This design was run with a modified .lib file in place of the original IHP SG13G2 PDK's. Gate delays, capacitances and power were changed (see the excerpt below), so these are not the results of the original IHP SG13G2. The PDK's .lef, .gds and wire RC files are unchanged.

<file path="config.mk">
export PLATFORM = ihp-sg13g2
export DESIGN_NAME = vend_ctrl
export DESIGN_NICKNAME = d
export VERILOG_FILES = /design/src/rtl/vend_pkg.sv /design/src/rtl/vend_stock.sv /design/src/rtl/vend_ctrl.sv
export SDC_FILE = /design/constraint.sdc
export NUM_CORES = 1
export LEC_CHECK = 0
export ABC_AREA = 1
export BUFFER_PORTS_ARGS = -buffer_cell sg13g2_buf_2
export CORE_UTILIZATION = 48
export DETAILED_ROUTE_END_ITERATION = 8
export LIB_FILES = /design/modified/sg13g2_stdcell_typ_1p20V_25C.lib
export PLACE_DENSITY = 0.82
export SETUP_SLACK_MARGIN = 0.1
export SYNTH_ARGS = -nofsm -noshare
export SYNTH_HDL_FRONTEND = slang
export SYNTH_HIERARCHICAL = 1
export SYNTH_SLANG_ARGS = --single-unit
</file>
<file path="constraint.sdc">
create_clock -name clk -period 1 [get_ports clk]
set_input_delay 0.2 -clock clk [delete_from_list [all_inputs] [get_ports clk]]
set_output_delay 0.2 -clock clk [all_outputs]
set_load 0.01 [all_outputs]
</file>
<file path="src/rtl/vend_pkg.sv">
// Shared definitions for the vending-machine controller.
// Holds the FSM state encoding, the default parameter values and the
// select-index width helper.
package vend_pkg;

  typedef enum logic [1:0] {
    ST_IDLE   = 2'd0,
    ST_CREDIT = 2'd1,
    ST_VEND   = 2'd2,
    ST_CHANGE = 2'd3
  } vend_state_t;

  localparam int CREDIT_W_DEF = 8;
  localparam int N_ITEMS_DEF  = 4;
  localparam int STOCK_W_DEF  = 4;

  // Width of an item index; never narrower than one bit.
  function automatic int sel_width(input int n_items);
    return (n_items > 1) ? $clog2(n_items) : 1;
  endfunction

endpackage

</file>
<file path="src/rtl/vend_stock.sv">
// Per-item stock counters for the vending controller (VEND_STOCK_EN builds only).
// Each counter starts full, loses one unit per acknowledged vend and is
// refilled to all-ones by restock. A refill wins over a simultaneous vend.
module vend_stock
  import vend_pkg::*;
#(
  parameter int N_ITEMS = N_ITEMS_DEF,
  parameter int STOCK_W = STOCK_W_DEF,
  parameter int SEL_W   = sel_width(N_ITEMS_DEF)
) (
  input  logic               clk,
  input  logic               rst,
  input  logic               dec,
  input  logic [SEL_W-1:0]   dec_idx,
  input  logic               restock,
  input  logic [SEL_W-1:0]   restock_idx,
  output logic [N_ITEMS-1:0] empty
);

  logic [STOCK_W-1:0] cnt_r [N_ITEMS];

  // Counter update: reset/restock fill, acknowledged vend consumes one unit.
  always_ff @(posedge clk) begin
    for (int i = 0; i < N_ITEMS; i++) begin
      if (!rst) begin
        cnt_r[i] <= '1;
      end else if (restock && (restock_idx == SEL_W'(i))) begin
        cnt_r[i] <= '1;
      end else if (dec && (dec_idx == SEL_W'(i)) && (cnt_r[i] != '0)) begin
        cnt_r[i] <= cnt_r[i] - {{(STOCK_W-1){1'b0}}, 1'b1};
      end else begin
        cnt_r[i] <= cnt_r[i];
      end
    end
  end

  for (genvar g = 0; g < N_ITEMS; g++) begin : g_empty
    assign empty[g] = (cnt_r[g] == '0);
  end

endmodule

</file>
<file path="src/rtl/vend_ctrl.sv">
// Vending-machine controller: accumulates coin credit, vends a selected item
// through a valid/ack handshake and returns change or refunds.
// Optional feature macro VEND_STOCK_EN adds per-item stock counting
// (vend_stock); without it items are never sold out and restock is ignored.
module vend_ctrl
  import vend_pkg::*;
#(
  parameter  int CREDIT_W = CREDIT_W_DEF,
  parameter  int N_ITEMS  = N_ITEMS_DEF,
  parameter  int STOCK_W  = STOCK_W_DEF,
  localparam int SEL_W    = sel_width(N_ITEMS)
) (
  input  logic                        clk,
  input  logic                        rst,
  input  logic                        coin_valid,
  input  logic [CREDIT_W-1:0]         coin_val,
  input  logic                        sel_valid,
  input  logic [SEL_W-1:0]            sel_idx,
  input  logic                        cancel,
  input  logic [N_ITEMS*CREDIT_W-1:0] price,
  input  logic                        restock,
  input  logic [SEL_W-1:0]            restock_idx,
  input  logic                        vend_ack,
  output logic                        vend_valid,
  output logic [SEL_W-1:0]            vend_idx,
  output logic                        change_valid,
  output logic [CREDIT_W-1:0]         change_amt,
  output logic                        coin_rej,
  output logic [CREDIT_W-1:0]         credit,
  output logic                        busy
);

  localparam int NSEL = 2 ** SEL_W;

  vend_state_t          state_r;
  logic [CREDIT_W:0]    coin_sum_s;
  logic                 coin_ovf_s;
  logic [CREDIT_W-1:0]  price_arr_s [NSEL];
  logic                 sel_in_range_s;
  logic [CREDIT_W-1:0]  sel_price_s;
  logic                 sold_out_s;
  logic                 sel_ok_s;

  // Price table padded to every encodable index; unused slots read zero.
  for (genvar g = 0; g < NSEL; g++) begin : g_price
    if (g < N_ITEMS) begin : g_real
      assign price_arr_s[g] = price[g*CREDIT_W +: CREDIT_W];
    end else begin : g_pad
      assign price_arr_s[g] = '0;
    end
  end

`ifdef VEND_STOCK_EN
  logic [N_ITEMS-1:0] empty_s;
  logic [NSEL-1:0]    empty_pad_s;

  vend_stock #(
    .N_ITEMS (N_ITEMS),
    .STOCK_W (STOCK_W),
    .SEL_W   (SEL_W)
  ) u_stock (
    .clk         (clk),
    .rst         (rst),
    .dec         (vend_ack && (state_r == ST_VEND)),
    .dec_idx     (vend_idx),
    .restock     (restock),
    .restock_idx (restock_idx),
    .empty       (empty_s)
  );

  assign empty_pad_s = NSEL'(empty_s);
  assign sold_out_s  = empty_pad_s[sel_idx];
`else
  logic                 unused_restock_s;
  logic [STOCK_W-1:0]   unused_stock_s;
  assign unused_restock_s = ^{restock, restock_idx};
  assign unused_stock_s   = '0;
  assign sold_out_s       = 1'b0;
`endif

  // Coin acceptance arithmetic and selection qualification.
  always_comb begin
    coin_sum_s     = {1'b0, credit} + {1'b0, coin_val};
    coin_ovf_s     = coin_sum_s[CREDIT_W];
    sel_in_range_s = ({1'b0, sel_idx} < (SEL_W+1)'(N_ITEMS));
    if (sel_in_range_s) begin
      sel_price_s = price_arr_s[sel_idx];
    end else begin
      sel_price_s = '0;
    end
    sel_ok_s = sel_valid && sel_in_range_s && (sel_price_s <= credit) && !sold_out_s;
  end

  // Main FSM with all outputs registered; strobes default low every cycle.
  always_ff @(posedge clk) begin
    if (!rst) begin
      state_r      <= ST_IDLE;
      credit       <= '0;
      vend_valid   <= 1'b0;
      vend_idx     <= '0;
      change_valid <= 1'b0;
      change_amt   <= '0;
      coin_rej     <= 1'b0;
      busy         <= 1'b0;
    end else begin
      change_valid <= 1'b0;
      change_amt   <= '0;
      coin_rej     <= 1'b0;
      case (state_r)
        ST_IDLE, ST_CREDIT: begin
          if (cancel) begin
            coin_rej <= coin_valid;
            if (state_r == ST_CREDIT) begin
              change_valid <= 1'b1;
              change_amt   <= credit;
              credit       <= '0;
              state_r      <= ST_IDLE;
            end
          end else if (sel_valid) begin
            coin_rej <= coin_valid;
            if (sel_ok_s) begin
              vend_valid <= 1'b1;
              vend_idx   <= sel_idx;
              credit     <= credit - sel_price_s;
              busy       <= 1'b1;
              state_r    <= ST_VEND;
            end
          end else if (coin_valid) begin
            if (coin_ovf_s) begin
              coin_rej <= 1'b1;
            end else begin
              credit  <= coin_sum_s[CREDIT_W-1:0];
              state_r <= ST_CREDIT;
            end
          end
        end
        ST_VEND: begin
          coin_rej <= coin_valid;
          if (vend_ack) begin
            vend_valid <= 1'b0;
            vend_idx   <= '0;
            if (credit == '0) begin
              busy    <= 1'b0;
              state_r <= ST_IDLE;
            end else begin
              state_r <= ST_CHANGE;
            end
          end
        end
        ST_CHANGE: begin
          coin_rej     <= coin_valid;
          change_valid <= 1'b1;
          change_amt   <= credit;
          credit       <= '0;
          busy         <= 1'b0;
          state_r      <= ST_IDLE;
        end
        default: begin
          vend_valid <= 1'b0;
          vend_idx   <= '0;
          credit     <= '0;
          busy       <= 1'b0;
          state_r    <= ST_IDLE;
        end
      endcase
    end
  end

endmodule

</file>
<file path="ihp-sg13g2_excerpts/config.mk">
# Some lines of ihp-sg13g2/config.mk
# A value set with ?= is a default, which the design's own settings replace.
export DONT_USE_CELLS += \
sg13g2_lgcp_1 \
sg13g2_sighold \
sg13g2_slgcp_1 \
sg13g2_dfrbp_2
export MIN_ROUTING_LAYER    ?= Metal2
export MAX_ROUTING_LAYER    ?= Metal5
</file>
<file path="ihp-sg13g2_excerpts/tech.lef">
# Some lines of ihp-sg13g2/lef/sg13g2_tech.lef
LAYER Metal1
  TYPE ROUTING ;
  DIRECTION HORIZONTAL ;
  PITCH 0.42 ;
  WIDTH 0.16 ;
END Metal1
LAYER Metal2
  TYPE ROUTING ;
  DIRECTION VERTICAL ;
  PITCH 0.48 ;
  WIDTH 0.20 ;
END Metal2
LAYER Metal3
  TYPE ROUTING ;
  DIRECTION HORIZONTAL ;
  PITCH 0.42 ;
  WIDTH 0.20 ;
END Metal3
LAYER Metal4
  TYPE ROUTING ;
  DIRECTION VERTICAL ;
  PITCH 0.48 ;
  WIDTH 0.20 ;
END Metal4
LAYER Metal5
  TYPE ROUTING ;
  DIRECTION HORIZONTAL ;
  PITCH 0.42 ;
  WIDTH 0.20 ;
END Metal5
# Some lines of ihp-sg13g2/lef/sg13g2_stdcell.lef
SITE CoreSite
  CLASS CORE ;
  SIZE 0.48 BY 3.78 ;
END CoreSite
</file>
<file path="ihp-sg13g2_excerpts/setRC.tcl">
# Some lines of ihp-sg13g2/setRC.tcl
# kohm/um and pF/um, for estimates until the routed wires are extracted.
set_layer_rc -layer Metal2 -resistance 2.53519E-03 -capacitance 1.69121E-04
set_layer_rc -layer Metal3 -resistance 1.54329E-03 -capacitance 1.82832E-04
set_layer_rc -layer Metal4 -resistance 6.31424E-04 -capacitance 1.66454E-04
set_layer_rc -layer Metal5 -resistance 6.84051E-04 -capacitance 8.57431E-05
set_wire_rc -signal -resistance 2.07259E-03 -capacitance 1.73072E-04
set_wire_rc -clock -resistance 2.48603E-03 -capacitance 1.44812E-04
</file>
<file path="ihp-sg13g2_excerpts/modified/cells.lib">
/* Modified .lib (not the original IHP SG13G2 values) */
/* An excerpt, not the whole library; the values are the modified ones that the flow read. Cells:
   for some kinds of gate, the type with the most instances after synthesis (run 1). It also covers
   part of the worst setup path after layout (run 1). Some of that path's arcs have their delay
   table, with only the index points near the path's slews and loads. The other tables are samples,
   cut to their first index points. Other cells, attributes and tables are omitted. */
/* /design/modified/sg13g2_stdcell_typ_1p20V_25C.lib (modified) */
library (sg13g2_stdcell_typ_1p20V_25C) {
  delay_model : table_lookup;
  capacitive_load_unit (1,pf);
  leakage_power_unit : "1pW";
  time_unit : "1ns";
  voltage_unit : "1V";
  nom_voltage : 1.2;
  power_lut_template (POWER_7x7ds1) {
    variable_1 : input_transition_time;
    variable_2 : total_output_net_capacitance;
  }
  lu_table_template (TIMING_DELAY_7x7ds1) {
    variable_1 : input_net_transition;
    variable_2 : total_output_net_capacitance;
  }
  power_lut_template (passive_POWER_7x1ds1) {
    variable_1 : input_transition_time;
  }
  cell (sg13g2_a21oi_1) {
    area : 9.072;
    cell_leakage_power : 85.8578;
    pin (Y) {
      direction : "output";
      function : "!((A1*A2)+B1)";
      max_capacitance : 0.3;
      internal_power () {
        related_pin : "B1";
        rise_power (POWER_7x7ds1) {
          index_1 ("0.0186, 0.0966, 0.174");
          index_2 ("0.001, 0.0234, 0.039");
          values ( \
            "0.00224888, 0.00269757, 0.00265618", \
            "0.00218927, 0.00244801, 0.00249617", \
            "0.00234369, 0.00237125, 0.00243092" \
          );
        }
      }
    }
    pin (A1) {
      direction : "input";
      capacitance : 0.00343587;
    }
    pin (A2) {
      direction : "input";
      capacitance : 0.00347642;
    }
    pin (B1) {
      direction : "input";
      capacitance : 0.00328125;
    }
  }
  cell (sg13g2_a21oi_2) {
    area : 14.5152;
    pin (Y) {
      direction : "output";
      function : "!((A1*A2)+B1)";
      max_capacitance : 0.6;
      timing () {
        related_pin : "A1";
        timing_sense : negative_unate;
        timing_type : combinational;
        cell_rise (TIMING_DELAY_7x7ds1) {
          index_1 ("0.0186, 0.0966, 0.174");
          index_2 ("0.001, 0.0468");
          values ( \
            "0.027748, 0.116038", \
            "0.0437436, 0.13708", \
            "0.0521557, 0.154714" \
          );
        }
      }
    }
    pin (A1) {
      direction : "input";
      capacitance : 0.00662687;
    }
    pin (A2) {
      direction : "input";
      capacitance : 0.00693152;
    }
    pin (B1) {
      direction : "input";
      capacitance : 0.00642973;
    }
  }
  cell (sg13g2_and2_1) {
    area : 9.072;
    cell_leakage_power : 75.6855;
    pin (X) {
      direction : "output";
      function : "(A*B)";
      max_capacitance : 0.3;
      timing () {
        related_pin : "A";
        timing_sense : positive_unate;
        timing_type : combinational;
        cell_rise (TIMING_DELAY_7x7ds1) {
          index_1 ("0.0186, 0.0966");
          index_2 ("0.001, 0.0234, 0.039");
          values ( \
            "0.0424304, 0.0864525, 0.114422", \
            "0.0630318, 0.107677, 0.135598" \
          );
        }
      }
    }
    pin (A) {
      direction : "input";
      capacitance : 0.00383927;
    }
    pin (B) {
      direction : "input";
      capacitance : 0.00382954;
    }
  }
  cell (sg13g2_buf_1) {
    area : 7.2576;
    pin (X) {
      direction : "output";
      function : "A";
      max_capacitance : 0.3;
      timing () {
        related_pin : "A";
        timing_sense : positive_unate;
        timing_type : combinational;
        cell_fall (TIMING_DELAY_7x7ds1) {
          index_1 ("0.0186, 0.0966");
          index_2 ("0.001, 0.0234, 0.039");
          values ( \
            "0.0284571, 0.0582611, 0.077098", \
            "0.0461599, 0.0767534, 0.0956259" \
          );
        }
      }
    }
    pin (A) {
      direction : "input";
      capacitance : 0.00339508;
    }
  }
  cell (sg13g2_buf_16) {
    area : 45.36;
    pin (X) {
      direction : "output";
      function : "A";
      max_capacitance : 4.8;
      timing () {
        related_pin : "A";
        timing_sense : positive_unate;
        timing_type : combinational;
        cell_fall (TIMING_DELAY_7x7ds1) {
          index_1 ("0.0186, 0.0966, 0.174");
          index_2 ("0.001, 0.3744");
          values ( \
            "0.0340864, 0.0699624", \
            "0.0540848, 0.0906595", \
            "0.0673628, 0.10504" \
          );
        }
      }
    }
    pin (A) {
      direction : "input";
      capacitance : 0.0255748;
    }
  }
  cell (sg13g2_buf_8) {
    area : 23.5872;
    cell_leakage_power : 436.395;
    pin (X) {
      direction : "output";
      function : "A";
      max_capacitance : 2.4;
    }
    pin (A) {
      direction : "input";
      capacitance : 0.0128487;
    }
  }
  cell (sg13g2_dfrbpq_1) {
    area : 48.9888;
    cell_leakage_power : 479.885;
    pin (Q) {
      direction : "output";
      function : "IQ";
      max_capacitance : 0.3;
      timing () {
        related_pin : "CLK";
        timing_sense : non_unate;
        timing_type : rising_edge;
        cell_rise (TIMING_DELAY_7x7ds1) {
          index_1 ("0.0186, 0.0966");
          index_2 ("0.001, 0.0234");
          values ( \
            "0.0812822, 0.115209", \
            "0.100819, 0.135045" \
          );
        }
      }
    }
    pin (CLK) {
      direction : "input";
      capacitance : 0.00368367;
      internal_power () {
        rise_power (passive_POWER_7x1ds1) {
          index_1 ("0.0186, 0.0966, 0.174");
          values ( \
            "0.00905838, 0.00874161, 0.00876326" \
          );
        }
      }
    }
    pin (D) {
      direction : "input";
      capacitance : 0.00188809;
    }
    pin (RESET_B) {
      direction : "input";
      capacitance : 0.00676526;
    }
    ff (IQ,IQN) {
      clear : "RESET_B'";
      clocked_on : "CLK";
      next_state : "D";
    }
  }
  cell (sg13g2_inv_1) {
    area : 5.4432;
    cell_leakage_power : 47.8824;
    pin (Y) {
      direction : "output";
      function : "!(A)";
      max_capacitance : 0.3;
    }
    pin (A) {
      direction : "input";
      capacitance : 0.00298215;
    }
  }
  cell (sg13g2_inv_16) {
    area : 34.4736;
    pin (Y) {
      direction : "output";
      function : "!(A)";
      max_capacitance : 4.8;
      timing () {
        related_pin : "A";
        timing_sense : negative_unate;
        timing_type : combinational;
        cell_rise (TIMING_DELAY_7x7ds1) {
          index_1 ("0.0186, 0.0966, 0.174");
          index_2 ("0.001, 0.3744");
          values ( \
            "0.0140693, 0.0654148", \
            "0.0247025, 0.0966151", \
            "0.0298567, 0.121427" \
          );
        }
      }
    }
    pin (A) {
      direction : "input";
      capacitance : 0.0452822;
    }
  }
  cell (sg13g2_nand2_1) {
    area : 7.2576;
    cell_leakage_power : 83.683;
    pin (Y) {
      direction : "output";
      function : "!(A*B)";
      max_capacitance : 0.3;
      internal_power () {
        related_pin : "B";
        rise_power (POWER_7x7ds1) {
          index_1 ("0.0186, 0.0966, 0.174");
          index_2 ("0.001, 0.0234, 0.039");
          values ( \
            "0.00130434, 0.001403, 0.00138649", \
            "0.00120234, 0.00131197, 0.00131545", \
            "0.00128013, 0.00127074, 0.00129555" \
          );
        }
      }
    }
    pin (A) {
      direction : "input";
      capacitance : 0.00305909;
    }
    pin (B) {
      direction : "input";
      capacitance : 0.00315681;
    }
  }
  cell (sg13g2_nand3_1) {
    area : 9.072;
    pin (Y) {
      direction : "output";
      function : "!(A*B*C)";
      max_capacitance : 0.3;
      timing () {
        related_pin : "A";
        timing_sense : negative_unate;
        timing_type : combinational;
        cell_rise (TIMING_DELAY_7x7ds1) {
          index_1 ("0.0186, 0.0966");
          index_2 ("0.001, 0.0234");
          values ( \
            "0.0156273, 0.0545262", \
            "0.0300695, 0.0807445" \
          );
        }
      }
      timing () {
        related_pin : "B";
        timing_sense : negative_unate;
        timing_type : combinational;
        cell_fall (TIMING_DELAY_7x7ds1) {
          index_1 ("0.0186, 0.0966, 0.174");
          index_2 ("0.001, 0.0234");
          values ( \
            "0.032522, 0.115072", \
            "0.0483735, 0.13607", \
            "0.0588265, 0.155313" \
          );
        }
      }
    }
    pin (A) {
      direction : "input";
      capacitance : 0.00305256;
    }
    pin (B) {
      direction : "input";
      capacitance : 0.00319006;
    }
    pin (C) {
      direction : "input";
      capacitance : 0.00315792;
    }
  }
  cell (sg13g2_nor2b_1) {
    area : 9.072;
    cell_leakage_power : 78.1548;
    pin (Y) {
      direction : "output";
      function : "!(A+!B_N)";
      max_capacitance : 0.3;
      timing () {
        related_pin : "A";
        timing_sense : negative_unate;
        timing_type : combinational;
        cell_fall (TIMING_DELAY_7x7ds1) {
          index_1 ("0.0186, 0.0966, 0.174");
          index_2 ("0.001, 0.0234, 0.039");
          values ( \
            "0.01618, 0.0545472, 0.0800761", \
            "0.0318786, 0.0886431, 0.116389", \
            "0.0403162, 0.114071, 0.146648" \
          );
        }
      }
    }
    pin (A) {
      direction : "input";
      capacitance : 0.00412211;
    }
    pin (B_N) {
      direction : "input";
      capacitance : 0.00319496;
    }
  }
  cell (sg13g2_o21ai_1) {
    area : 9.072;
    cell_leakage_power : 87.3816;
    pin (Y) {
      direction : "output";
      function : "!((A1+A2)*B1)";
      max_capacitance : 0.3;
      timing () {
        related_pin : "A1";
        timing_sense : negative_unate;
        timing_type : combinational;
        cell_rise (TIMING_DELAY_7x7ds1) {
          index_1 ("0.0186, 0.0966");
          index_2 ("0.001, 0.0234, 0.039");
          values ( \
            "0.0608258, 0.203501, 0.301195", \
            "0.086767, 0.232989, 0.330942" \
          );
        }
      }
    }
    pin (A1) {
      direction : "input";
      capacitance : 0.00384357;
    }
    pin (A2) {
      direction : "input";
      capacitance : 0.00380828;
    }
    pin (B1) {
      direction : "input";
      capacitance : 0.00365898;
    }
  }
  cell (sg13g2_tiehi) {
    area : 7.2576;
    cell_leakage_power : 36.001;
    pin (L_HI) {
      direction : "output";
      function : "1";
    }
  }
  cell (sg13g2_xnor2_1) {
    area : 14.5152;
    cell_leakage_power : 120.756;
    pin (Y) {
      direction : "output";
      function : "!(A^B)";
      max_capacitance : 0.3;
      timing () {
        related_pin : "A";
        timing_sense : non_unate;
        timing_type : combinational;
        cell_rise (TIMING_DELAY_7x7ds1) {
          index_1 ("0.0186, 0.0966, 0.174");
          index_2 ("0.001, 0.0234");
          values ( \
            "0.0375333, 0.128626", \
            "0.0565371, 0.150822", \
            "0.0683426, 0.169993" \
          );
        }
      }
    }
    pin (A) {
      direction : "input";
      capacitance : 0.00798294;
    }
    pin (B) {
      direction : "input";
      capacitance : 0.0072254;
    }
  }
}
</file>
(results with the modified .lib)
# [The excerpt's cells in the synthesized netlist (run 1)]
[synth_cells_by_type] lib_cell="nand2_1" count=67 area_um2=486.3
[synth_cells_by_type] lib_cell="inv_1" count=38 area_um2=206.8
[synth_cells_by_type] lib_cell="a21oi_1" count=30 area_um2=272.2
[synth_cells_by_type] lib_cell="dfrbpq_1" count=24 area_um2=1175.7
[synth_cells_by_type] lib_cell="nand3_1" count=21 area_um2=190.5
[synth_cells_by_type] lib_cell="o21ai_1" count=17 area_um2=154.2
[synth_cells_by_type] lib_cell="nor2b_1" count=7 area_um2=63.5
[synth_cells_by_type] lib_cell="xnor2_1" count=6 area_um2=87.1
[synth_cells_by_type] lib_cell="a21oi_2" count=5 area_um2=72.6
[synth_cells_by_type] lib_cell="and2_1" count=3 area_um2=27.2
[synth_cells_by_type] lib_cell="buf_8" count=1 area_um2=23.6
[synth_cells_by_type] lib_cell="buf_1" count=1 area_um2=7.3
[synth_cells_by_type] lib_cell="tiehi" count=1 area_um2=7.3
[synth_cells_by_type] lib_cell="types not in the excerpt (15)" count=78 area_um2=845.5
[synth_cells_by_type] lib_cell="total" count=299 area_um2=3619.7

# [Slew, load and delay along the final worst setup path (run 1)]
# Loads are pin plus wire capacitance. Wire resistance can move a delay away from a plain table lookup.
[layout_path_start] kind="in2reg" input_arrival_ns=0.2000
[layout_path_arcs] lib_cell="buf_16" pins="A -> X" edge_in_out="fall -> fall" wire_delay_in_ns=0.0003 in_slew_ns=0.0007 fanout=2 load_cap_pF=0.0447 arc_delay_ns=0.0335
[layout_path_arcs] lib_cell="buf_16" pins="A -> X" edge_in_out="fall -> fall" wire_delay_in_ns=0.0009 in_slew_ns=0.0126 fanout=6 load_cap_pF=0.0687 arc_delay_ns=0.0387
[layout_path_arcs] lib_cell="inv_16" pins="A -> Y" edge_in_out="fall -> rise" wire_delay_in_ns=0.0010 in_slew_ns=0.0150 fanout=6 load_cap_pF=0.0360 arc_delay_ns=0.0182
[layout_path_arcs] lib_cell="nand2_2" pins="A -> Y" edge_in_out="rise -> fall" wire_delay_in_ns=0.0003 in_slew_ns=0.0127 fanout=1 load_cap_pF=0.0038 arc_delay_ns=0.0196
[layout_path_arcs] lib_cell="nand3_1" pins="A -> Y" edge_in_out="fall -> rise" wire_delay_in_ns=0.0000 in_slew_ns=0.0138 fanout=2 load_cap_pF=0.0087 arc_delay_ns=0.0279
[layout_path_arcs] lib_cell="nand3_1" pins="B -> Y" edge_in_out="rise -> fall" wire_delay_in_ns=0.0001 in_slew_ns=0.0327 fanout=2 load_cap_pF=0.0146 arc_delay_ns=0.0859
[layout_path_arcs] lib_cell="buf_1" pins="A -> X" edge_in_out="fall -> fall" wire_delay_in_ns=0.0001 in_slew_ns=0.0850 fanout=1 load_cap_pF=0.0056 arc_delay_ns=0.0498
[layout_path_arcs] lib_cell="buf_1" pins="A -> X" edge_in_out="fall -> fall" wire_delay_in_ns=0.0001 in_slew_ns=0.0155 fanout=1 load_cap_pF=0.0086 arc_delay_ns=0.0378
[layout_path_arcs] lib_cell="buf_1" pins="A -> X" edge_in_out="fall -> fall" wire_delay_in_ns=0.0002 in_slew_ns=0.0191 fanout=1 load_cap_pF=0.0062 arc_delay_ns=0.0354
[layout_path_arcs] lib_cell="buf_1" pins="A -> X" edge_in_out="fall -> fall" wire_delay_in_ns=0.0001 in_slew_ns=0.0154 fanout=1 load_cap_pF=0.0060 arc_delay_ns=0.0343
[layout_path_arcs] lib_cell="buf_1" pins="A -> X" edge_in_out="fall -> fall" wire_delay_in_ns=0.0001 in_slew_ns=0.0150 fanout=1 load_cap_pF=0.0044 arc_delay_ns=0.0322
[layout_path_arcs] lib_cell="buf_1" pins="A -> X" edge_in_out="fall -> fall" wire_delay_in_ns=0.0000 in_slew_ns=0.0127 fanout=1 load_cap_pF=0.0077 arc_delay_ns=0.0359
[layout_path_arcs] lib_cell="buf_1" pins="A -> X" edge_in_out="fall -> fall" wire_delay_in_ns=0.0001 in_slew_ns=0.0176 fanout=1 load_cap_pF=0.0054 arc_delay_ns=0.0340
[layout_path_arcs] lib_cell="buf_1" pins="A -> X" edge_in_out="fall -> fall" wire_delay_in_ns=0.0000 in_slew_ns=0.0141 fanout=1 load_cap_pF=0.0066 arc_delay_ns=0.0348
[layout_path_arcs] lib_cell="buf_1" pins="A -> X" edge_in_out="fall -> fall" wire_delay_in_ns=0.0001 in_slew_ns=0.0158 fanout=1 load_cap_pF=0.0083 arc_delay_ns=0.0375
[layout_path_arcs] lib_cell="buf_1" pins="A -> X" edge_in_out="fall -> fall" wire_delay_in_ns=0.0001 in_slew_ns=0.0186 fanout=1 load_cap_pF=0.0066 arc_delay_ns=0.0359
[layout_path_arcs] lib_cell="buf_1" pins="A -> X" edge_in_out="fall -> fall" wire_delay_in_ns=0.0001 in_slew_ns=0.0161 fanout=1 load_cap_pF=0.0067 arc_delay_ns=0.0354
[layout_path_arcs] lib_cell="buf_1" pins="A -> X" edge_in_out="fall -> fall" wire_delay_in_ns=0.0001 in_slew_ns=0.0161 fanout=1 load_cap_pF=0.0051 arc_delay_ns=0.0333
[layout_path_arcs] lib_cell="buf_2" pins="A -> X" edge_in_out="fall -> fall" wire_delay_in_ns=0.0000 in_slew_ns=0.0136 fanout=2 load_cap_pF=0.0128 arc_delay_ns=0.0402
[layout_path_arcs] lib_cell="nand2b_1" pins="A_N -> Y" edge_in_out="fall -> fall" wire_delay_in_ns=0.0002 in_slew_ns=0.0171 fanout=1 load_cap_pF=0.0074 arc_delay_ns=0.0545
[layout_path_arcs] lib_cell="a21oi_2" pins="A1 -> Y" edge_in_out="fall -> rise" wire_delay_in_ns=0.0001 in_slew_ns=0.0338 fanout=1 load_cap_pF=0.0043 arc_delay_ns=0.0374
[layout_path_arcs] lib_cell="nand3b_1" pins="A_N -> Y" edge_in_out="rise -> rise" wire_delay_in_ns=0.0000 in_slew_ns=0.0314 fanout=1 load_cap_pF=0.0044 arc_delay_ns=0.0427
[layout_path_arcs] lib_cell="nand4_1" pins="A -> Y" edge_in_out="rise -> fall" wire_delay_in_ns=0.0000 in_slew_ns=0.0256 fanout=1 load_cap_pF=0.0062 arc_delay_ns=0.0615
[layout_path_arcs] lib_cell="nand2_1" pins="A -> Y" edge_in_out="fall -> rise" wire_delay_in_ns=0.0001 in_slew_ns=0.0649 fanout=1 load_cap_pF=0.0059 arc_delay_ns=0.0317
[layout_path_arcs] lib_cell="nor2b_1" pins="A -> Y" edge_in_out="rise -> fall" wire_delay_in_ns=0.0000 in_slew_ns=0.0282 fanout=1 load_cap_pF=0.0038 arc_delay_ns=0.0233
[layout_path_end] arrival_time_ns=1.1557 required_ns=1.0464 slack_ns=-0.1093

(results with the modified .lib)
==> results of run 1 <==
[critical path: stages]
cell      delay, ns
buf_16         0.03
buf_16         0.04
inv_16         0.02
nand2_2        0.02
nand3_1        0.03
nand3_1        0.09
buf_1          0.05
buf_1          0.04
buf_1          0.04
buf_1          0.03
buf_1          0.03
buf_1          0.04
buf_1          0.03
buf_1          0.03
buf_1          0.04
buf_1          0.04
buf_1          0.04
buf_1          0.03
buf_2          0.04
nand2b_1       0.05
a21oi_2        0.04
nand3b_1       0.04
nand4_1        0.06
nand2_1        0.03
nor2b_1        0.02
[per-layer routing]
layer   share of wire  routed length [um]  up-vias  track usage
Metal2           0.54                5200     1063        0.235
Metal3           0.40                3800       94        0.122
Metal5              0                   0        -            0
Metal4          0.058                 559        0            0
Metal1              -                   -     1326            -
[cell families (layout without fill, tap and decap cells)]
family | after synthesis | count (layout) | synth area share
buffers and inverters | 45 | 205 | 0.0827
and+or+nand+nor | 163 | 163 | 0.397
xor gates and xnor gates | 12 | 12 | 0.0481
AOI/OAI and AO/OA | 54 | 54 | 0.145
DFF | 24 | 24 | 0.325
other | 1 | 24 | 0.00201
[cell type report]
cell class,instances,area [um2]
clock buffers,5,72.6
fillers,370,1860
inverters,42,270
multi-input cells,229,2220
flip-flops and latches,24,1180
tie cells,24,174
repair buffers,158,1410
[metrics by stage]
step	power, W	cells
after floorplan	0.00181	322
after global placement	0.00209	426
after detailed placement	0.00213	426
after CTS	0.00264	464
after global routing	0.00294	482
final	0.00277	482
[flip-flops by register name, indices dropped and copies added, names as in the netlist]
register,count
change_amt,8
credit,8
state_r,2
vend_idx,2
busy,1
change_valid,1
coin_rej,1
vend_valid,1
[power by group through the flow]
stage | clock network [W] | registers [W] | logic, W
2_1_floorplan | 0 | 0.00123 | 0.000585
3_3_place_gp | 0 | 0.00123 | 0.000856
3_5_place_dp | 0 | 0.00124 | 0.000893
4_1_cts | 0.000403 | 0.00123 | 0.00101
5_1_grt | 0.000435 | 0.00124 | 0.00126
6_report | 0.000397 | 0.00123 | 0.00114
[what timing repair did]
item / 4_1_cts / 5_1_grt
pin swaps: 12 / 13
gates resized for setup: 12 / 18
cloned: 0 / 0
setup buffers: 33 / 18
setup endpoints to repair: 14 / 14
[path summary, 6_finish.rpt]
kind	slack, ns	end	cells after the start	start
hold reg to reg	0.17	vend_idx[0]	2	vend_idx[0]
setup / recovery	-0.11	credit[1]	25	sel_idx[0]
hold / removal	0.17	vend_idx[0]	2	vend_idx[0]
setup reg to reg	-0.03	credit[1]	21	credit[0]
[cells in the final DEF (no fill, tap or decap), drive strengths merged]
master / instances
a21o: 2
a21oi: 35
and2: 3
and3: 1
buf: 163
dfrbpq: 24
inv: 42
nand2: 94
nand2b: 13
nand3: 21
nand3b: 5
nand4: 8
nor2: 7
nor2b: 7
nor3: 2
nor4: 2
o21ai: 17
tiehi: 24
xnor2: 6
xor2: 6
==> flow_metrics.py, run 1 <==
metrics = {
    "grt": {
        "grt_pass1_wl_um": 14500,
        "grt_max_degree": 9,
        "grt_pass1_vias": 2407,
        "grt.overflow.total": 0,
        "grt_use_total": 0.0860,
        "antenna_found_initial": 0,
    },
    "synthesis": {
        "yosys_warnings": 3,
        "synth_area_leaders": "dfrbpq_1 (32%), nand2_1 (13%), nand2_2 (8.1%), a21oi_1 (7.5%), inv_1 (5.7%)",
        "ys.flop_type": "dfrbpq_1",
        "synth_top_area_share": 0.325,
        "synth_cells": 299,
        "synth.distinct_cells": 28,
        "postSynthAreaPerCell_um2": 12.1,
        "synth_most_common_cell": "nand2_1",
        "ys_seq_area_frac": 0.325,
        "syn-cell-area_um2": 3620,
        "ys_ff_latch": 24,
        "yosys.area.top_type": "dfrbpq_1",
        "synthTopCellsByCount": "nand2_1 (67), inv_1 (38), a21oi_1 (30)",
    },
    "timing": {
        "drv_fanout": 0,
        "fin_hold_ws_ns": 0.168,
        "rsz0062_at_grt": "yes",
        "setup_violations": 14,
        "post-route-min-period_ns": 1.11,
        "maxSlewHeadroom": 0.922,
        "fmaxAchievable_mhz": 901,
        "maxSlewViolCount": 0,
        "worstMarginPinSlew_ns": 0.196,
        "finalHoldViolations": 0,
        "fin_tns_setup_ns": -0.902,
        "fin_crit_sh": 1.11,
        "fin_ws_ns": -0.109,
        "finClkSkew_ns": 0.00496,
    },
    "pwr": {
        "power_switching_w": 0.00102,
        "seq_power_share": 0.444,
        "ir_drop_v": 0.00864,
        "p_int_w": 0.00175,
        "power.share.clock": 0.143,
        "p_per_area_nw_per_um2": 519,
        "p_leak_nw": 104,
        "power_frac_comb": 0.413,
        "power_switching_share": 0.368,
    },
    "floorplanning": {
        "core_area_um2": 7190,
        "floorplan.initialDensity": 0.504,
        "rows": 22,
        "fp.dieH_um": 122,
        "die_x_um": 122,
        "n_tap_cell": 0,
        "dieArea_um2": 14800,
        "ioPinCount": 73,
    },
    "layout": {
        "nNetsFinal": 535,
        "drive_gt1_frac": 0.301,
        "synthToLayoutAreaGrowth_pct": 47.2,
        "design_area_um2": 5330,
        "diodes": 0,
        "final_util": 0.741,
    },
    "hold_path": {
        "hp-class": "flip-flop to flip-flop",
    },
    "place": {
        "pre_cts_slack_ns": -0.176,
        "dpl_cell_area_um2": 4720,
        "globalplace.congestion": 0.526,
        "io_buffers": 69,
        "dp_hpwl_um": 6950,
    },
    "cts": {
        "numCtsBuffers": 5,
        "htree_num_levels": 2,
        "clkSlewWorstSetupHoldPaths_ns": 0.03,
        "cts.path.max_buffers": 2,
        "clk_latency_ns": 0.11,
        "cts_tree": "built",
        "hold_buffers": 0,
        "cts-root-buf": "buf_4",
        "clock_sinks": 24,
    },
    "detailed_routing": {
        "drt-initial-drc-count": 179,
        "drt.antenna.violating_nets": 0,
        "route.vias.total": 2483,
        "wl_um": 9560,
        "via_per_inst": 5.15,
        "detail_route.wl_per_cell_um": 19.8,
        "drc_errors": 0,
        "firstDrtPassIters": 4,
    },
    "critical_path": {
        "start_kind": "input pin",
        "worstPathArrival_ns": 1.16,
        "required_ns": 1.05,
        "setup.worst_path.end_class": "flip-flop",
        "crit_fanout": 6,
        "critPathKind": "input pin to flip-flop",
    },
    "run_status": {
        "status": "finished with violations",
        "violations": "setup timing",
    },
    "job": {
        "maxCapViolCount": 0,
    },
}
Note: power is estimated with default switching activity, not from simulation.
==> run 2: changes to the inputs <==
Settings changed: CORE_MARGIN set to 20.
(results with the modified .lib)
==> flow_metrics.py, run 2 (synthesized netlist as in run 1, its figures left out) <==
metrics = {
    "timing": {
        "setup_violations": 13,
        "post-route-min-period_ns": 1.08,
        "finClkSkew_ns": 0.00383,
        "fmaxAchievable_mhz": 927,
        "maxSlewViolCount": 0,
        "rsz0062_at_grt": "yes",
        "fin_ws_ns": -0.0782,
        "drv_fanout": 0,
        "maxSlewHeadroom": 0.915,
        "worstMarginPinSlew_ns": 0.214,
        "finalHoldViolations": 0,
        "fin_crit_sh": 1.08,
    },
    "pwr": {
        "p_per_area_nw_per_um2": 520,
        "seq_power_share": 0.438,
        "ir_drop_v": 0.00827,
        "power.share.clock": 0.142,
        "p_int_w": 0.00177,
        "p_leak_nw": 104,
        "power.total_w": 0.00281,
        "power_switching_share": 0.371,
        "power_switching_w": 0.00104,
        "power_frac_comb": 0.420,
    },
    "grt": {
        "grt.overflow.total": 0,
        "grt_pass1_vias": 2549,
        "grt_use_total": 0.0862,
        "grt_pass1_wl_um": 15500,
        "grt_max_degree": 9,
        "antenna_found_initial": 0,
    },
    "layout": {
        "synthToLayoutAreaGrowth_pct": 49.3,
        "drive_gt1_frac": 0.329,
        "fin_cells": 492,
        "final_common_cell": "buf_2",
        "nNetsFinal": 545,
        "diodes": 0,
        "largestRegisters": "change_amt: 8 flops, credit: 8 flops",
        "fillerInstances": 337,
        "final_cell_mix": "buf_2 (96), buf_1 (68), nand2_1 (60)",
    },
    "detailed_routing": {
        "drt.antenna.violating_nets": 0,
        "drc_errors": 0,
        "route.vias.total": 2631,
        "via_per_inst": 5.35,
        "detail_route.wl_per_cell_um": 20.4,
        "dr.max_layer_used": "Metal4",
        "wl_um": 10000,
        "wl_metal2_um": 5170,
        "firstDrtPassIters": 4,
        "dr_wl_metal3_um": 4120,
        "drt-initial-drc-count": 136,
        "dr_wl_metal4_um": 742,
    },
    "cts": {
        "clkSlewWorstSetupHoldPaths_ns": 0.03,
        "clock_sinks": 24,
        "clk_latency_ns": 0.11,
        "htree_num_levels": 2,
        "cts-root-buf": "buf_4",
        "hold_buffers": 0,
        "cts.path.max_buffers": 2,
        "numCtsBuffers": 5,
        "cts_tree": "built",
    },
    "floorplanning": {
        "dieArea_um2": 16100,
        "core_area_um2": 7190,
        "floorplan.initialDensity": 0.504,
        "fp.dieH_um": 127,
        "ioPinCount": 73,
        "rows": 22,
        "die_x_um": 127,
        "n_tap_cell": 0,
    },
    "place": {
        "dp_hpwl_um": 7070,
        "globalplace.congestion": 0.543,
        "dp_cells": 430,
        "io_buffers": 69,
        "pre_cts_slack_ns": -0.157,
    },
    "run_status": {
        "status": "finished with violations",
        "violations": "setup timing",
    },
    "critical_path": {
        "reg2reg_from": "credit[0]",
        "r2r_slack_ns": -0.02,
        "worstPathArrival_ns": 1.13,
        "required_ns": 1.05,
        "r2r_cells": 20,
        "r2r-end": "credit[2]",
        "critPathKind": "input pin to flip-flop",
        "crit_fanout": 7,
        "start_kind": "input pin",
        "setup.worst_path.end_class": "flip-flop",
        "crit_start": "sel_idx[0]",
        "cp-endpoint": "credit[2]",
    },
    "hold_path": {
        "hp-class": "flip-flop to flip-flop",
    },
    "job": {
        "maxCapViolCount": 0,
    },
}
[run 2: worst min-delay path by stage]
stage / endpoint / cells after the start / slack [ns] / from
after floorplan: busy / 2 / 0.16 / busy
after global placement: busy / 2 / 0.16 / busy
after detailed placement: busy / 2 / 0.16 / busy
after CTS: vend_idx[1] / 2 / 0.16 / vend_idx[1]
after global routing: busy / 2 / 0.17 / busy
final: busy / 2 / 0.16 / busy
[run 2: per-stage QoR]
step	cell area (um2)	util	TNS, ns	hold WS, ns
final	5410	0.752	-0.733	0.163
after global routing	5410	0.752	-1.67	0.171
after floorplan	3840	-	-0.0795	0.160
after detailed placement	4740	0.660	-1.84	0.159
after CTS	5310	0.739	-0.000979	0.162
after global placement	4740	0.660	-1.28	0.157
[run 2: power groups by stage]
stage                     clock network (W)  logic [W]  registers, W
after floorplan                           0   0.000585       0.00123
after global placement                    0   0.000861       0.00123
after detailed placement                  0   0.000899       0.00124
after CTS                          0.000410    0.00106       0.00123
after global routing               0.000445    0.00129       0.00124
final                              0.000399    0.00118       0.00123
[run 2: layout make-up]
cell class | count | area (um2) | area share
multi-input cells | 229 | 2220 | 0.411
repair buffers | 168 | 1490 | 0.276
flip-flops and latches | 24 | 1180 | 0.218
inverters | 42 | 270 | 0.0500
tie cells | 24 | 174 | 0.0322
clock buffers | 5 | 72.6 | 0.0134
[run 2: metal layers]
| metal | global-route usage | vias to the layer above |
|---|---|---|
| Metal5 | 0 | - |
| Metal4 | 0.00653 | 0 |
| Metal3 | 0.121 | 125 |
| Metal2 | 0.232 | 1157 |
| Metal1 | - | 1349 |
[run 2: critical path, stage by stage]
cell and delay (ns):
buf_16 0.03, buf_16 0.04, inv_16 0.02, nand2_2 0.02, nand3_1 0.03, nand3_1 0.09
a21oi_2 0.08, buf_1 0.04, buf_1 0.03, buf_1 0.03, buf_2 0.03, buf_2 0.03
buf_2 0.03, buf_2 0.03, buf_2 0.03, buf_2 0.03, buf_2 0.04, buf_2 0.03
nand2b_1 0.05, a21oi_2 0.05, nand3b_1 0.05, nand4_1 0.05, nand2_1 0.03, nor2b_1 0.02
[run 2: timing repair]
| action | in CTS | in global routing |
|---|---|---|
| setup buffers | 54 | 3 |
| gates resized for setup | 16 | 30 |
| endpoints found under the setup margin | 14 | 14 |
| pin swaps | 13 | 7 |
==> run 3: changes to the inputs <==
Settings changed: SETUP_SLACK_MARGIN 0.1 to not set.
Clock period 1 ns to 0.9 ns, I/O delays scaled along.
(results with the modified .lib)
==> flow_metrics.py, run 3 (synthesized netlist as in run 1, its figures left out) <==
metrics = {
    "floorplanning": {
        "floorplan.initialDensity": 0.504,
        "fp.dieH_um": 127,
        "die_x_um": 127,
        "rows": 22,
        "dieArea_um2": 16100,
        "ioPinCount": 73,
        "n_tap_cell": 0,
        "core_area_um2": 7190,
    },
    "layout": {
        "nNetsFinal": 562,
        "seq_area_um2": 1180,
        "final_cell_mix": "buf_1 (108), buf_2 (72), nand2_1 (60)",
        "multi_input_area_um2": 2220,
        "final_common_cell": "buf_1",
        "fillerInstances": 349,
        "synthToLayoutAreaGrowth_pct": 51.8,
        "design_area_um2": 5490,
        "drive_gt1_frac": 0.275,
        "largestRegisters": "change_amt: 8 flops, credit: 8 flops",
        "diodes": 0,
    },
    "critical_path": {
        "reg2reg_from": "credit[1]",
        "start_kind": "input pin",
        "r2r_cells": 21,
        "r2r-end": "credit[0]",
        "crit_path_top_delay_cell": "nand3_1",
        "slowest_delay_ns": 0.09,
        "crit_fanout": 8,
        "cpMostUsedCell": "buf_1",
        "required_ns": 0.95,
        "worstPathArrival_ns": 1.11,
        "crit_chain": "buf_16 -> inv_16 -> nand2_2 -> nand3_1 -> nand3_1 -> buf_1 -> buf_1 -> buf_1 -> buf_1 -> buf_1 -> buf_1 -> buf_1 -> buf_1 -> buf_1 -> buf_1 -> buf_1 -> nand2b_1 -> nand2b_1 -> a21oi_2 -> nand3b_1 -> nand4_1 -> nand2_1 -> nor2b_2",
        "setup.worst_path.end_class": "flip-flop",
        "critPathKind": "input pin to flip-flop",
        "crit_start": "sel_idx[0]",
        "r2r_slack_ns": -0.08,
    },
    "place": {
        "io_buffers": 69,
        "globalplace.congestion": 0.538,
        "dpl_cell_area_um2": 4750,
        "pre_cts_slack_ns": -0.220,
        "dp_hpwl_um": 7140,
    },
    "detailed_routing": {
        "firstDrtPassIters": 5,
        "detail_route.wl_per_cell_um": 20.4,
        "drc_errors": 0,
        "via_per_inst": 5.28,
        "drt-initial-drc-count": 151,
        "route.vias.total": 2686,
        "drt.antenna.violating_nets": 0,
        "wl_um": 10400,
    },
    "job": {
        "maxCapViolCount": 0,
    },
    "timing": {
        "drv_fanout": 0,
        "finalHoldViolations": 0,
        "fin_tns_setup_ns": -1.88,
        "setup_violations": 14,
        "fmaxAchievable_mhz": 944,
        "worstMarginPinSlew_ns": 0.191,
        "maxSlewViolCount": 0,
        "fin_ws_ns": -0.160,
        "post-route-min-period_ns": 1.06,
        "rsz0062_at_grt": "yes",
        "fin_crit_sh": 1.18,
        "maxSlewHeadroom": 0.924,
        "finClkSkew_ns": 0.00193,
    },
    "cts": {
        "numCtsBuffers": 5,
        "cts_tree": "built",
        "cts.path.max_buffers": 2,
        "hold_buffers": 0,
        "clkSlewWorstSetupHoldPaths_ns": 0.03,
        "htree_num_levels": 2,
        "clock_sinks": 24,
        "clk_latency_ns": 0.10,
        "cts-root-buf": "buf_4",
    },
    "pwr": {
        "power.total_w": 0.00312,
        "p_per_area_nw_per_um2": 567,
        "p_leak_nw": 100,
        "ir_drop_v": 0.00397,
    },
    "grt": {
        "grt_use_total": 0.0884,
        "grt.overflow.total": 0,
        "grt_max_degree": 9,
        "grt_pass1_wl_um": 16200,
        "antenna_found_initial": 0,
        "grt_pass1_vias": 2650,
    },
    "hold_path": {
        "hold_depth": 2,
        "hold_start": "vend_idx[1]",
        "hp-class": "flip-flop to flip-flop",
        "holdPathEnd": "vend_idx[1]",
    },
    "run_status": {
        "violations": "setup timing",
        "status": "finished with violations",
    },
}
[run 3: cell type report]
cell class / instances / area share
multi-input cells: 229 / 0.404
tie cells: 24 / 0.0317
clock buffers: 5 / 0.0132
flip-flops and latches: 24 / 0.214
repair buffers: 185 / 0.288
inverters: 42 / 0.0492
[run 3: metrics by stage]
step | util | std cells | hold slack, ns
after floorplan | - | 322 | 0.160
after global placement | 0.661 | 435 | 0.157
after detailed placement | 0.661 | 435 | 0.159
after CTS | 0.752 | 505 | 0.156
after global routing | 0.765 | 509 | 0.154
final | 0.765 | 509 | 0.161
[run 3: how the worst max path moves through the flow]
stage	slack, ns	cells after the start	to
floorplan	-0.1	19	credit[0]
finish	-0.16	23	credit[1]
global route	-0.22	24	credit[0]
CTS	-0.06	20	credit[2]
detailed placement	-0.22	22	credit[2]
global placement	-0.17	20	credit[0]
[run 3: worst max-delay path, delay by kind of cell]
family | cells | cell delay (ns)
AO/OA/AOI/OAI | 1 | 0.04
buffers and inverters | 13 | 0.48
AND/OR/NAND/NOR | 9 | 0.42
[run 3: metal layers]
metal | wire [um] | vias to the layer above | global-route usage
Metal1 | - | 1384 | -
Metal2 | 5400 | 1176 | 0.236
Metal3 | 4310 | 124 | 0.130
Metal4 | 652 | 2 | 0.00148
Metal5 | 17 | - | 0
[run 3: where the power goes]
group          total [W]  internal [W]  switching (W)
registers        0.00136       0.00128      0.0000815
logic            0.00133      0.000520       0.000809
clock network   0.000429      0.000161       0.000267
[run 3: what timing repair did]
item                                    4_1_cts  5_1_grt
endpoints found under the setup margin       14       14
pin swaps                                    18        7
setup buffers                                67        4
resized for setup                            15       13
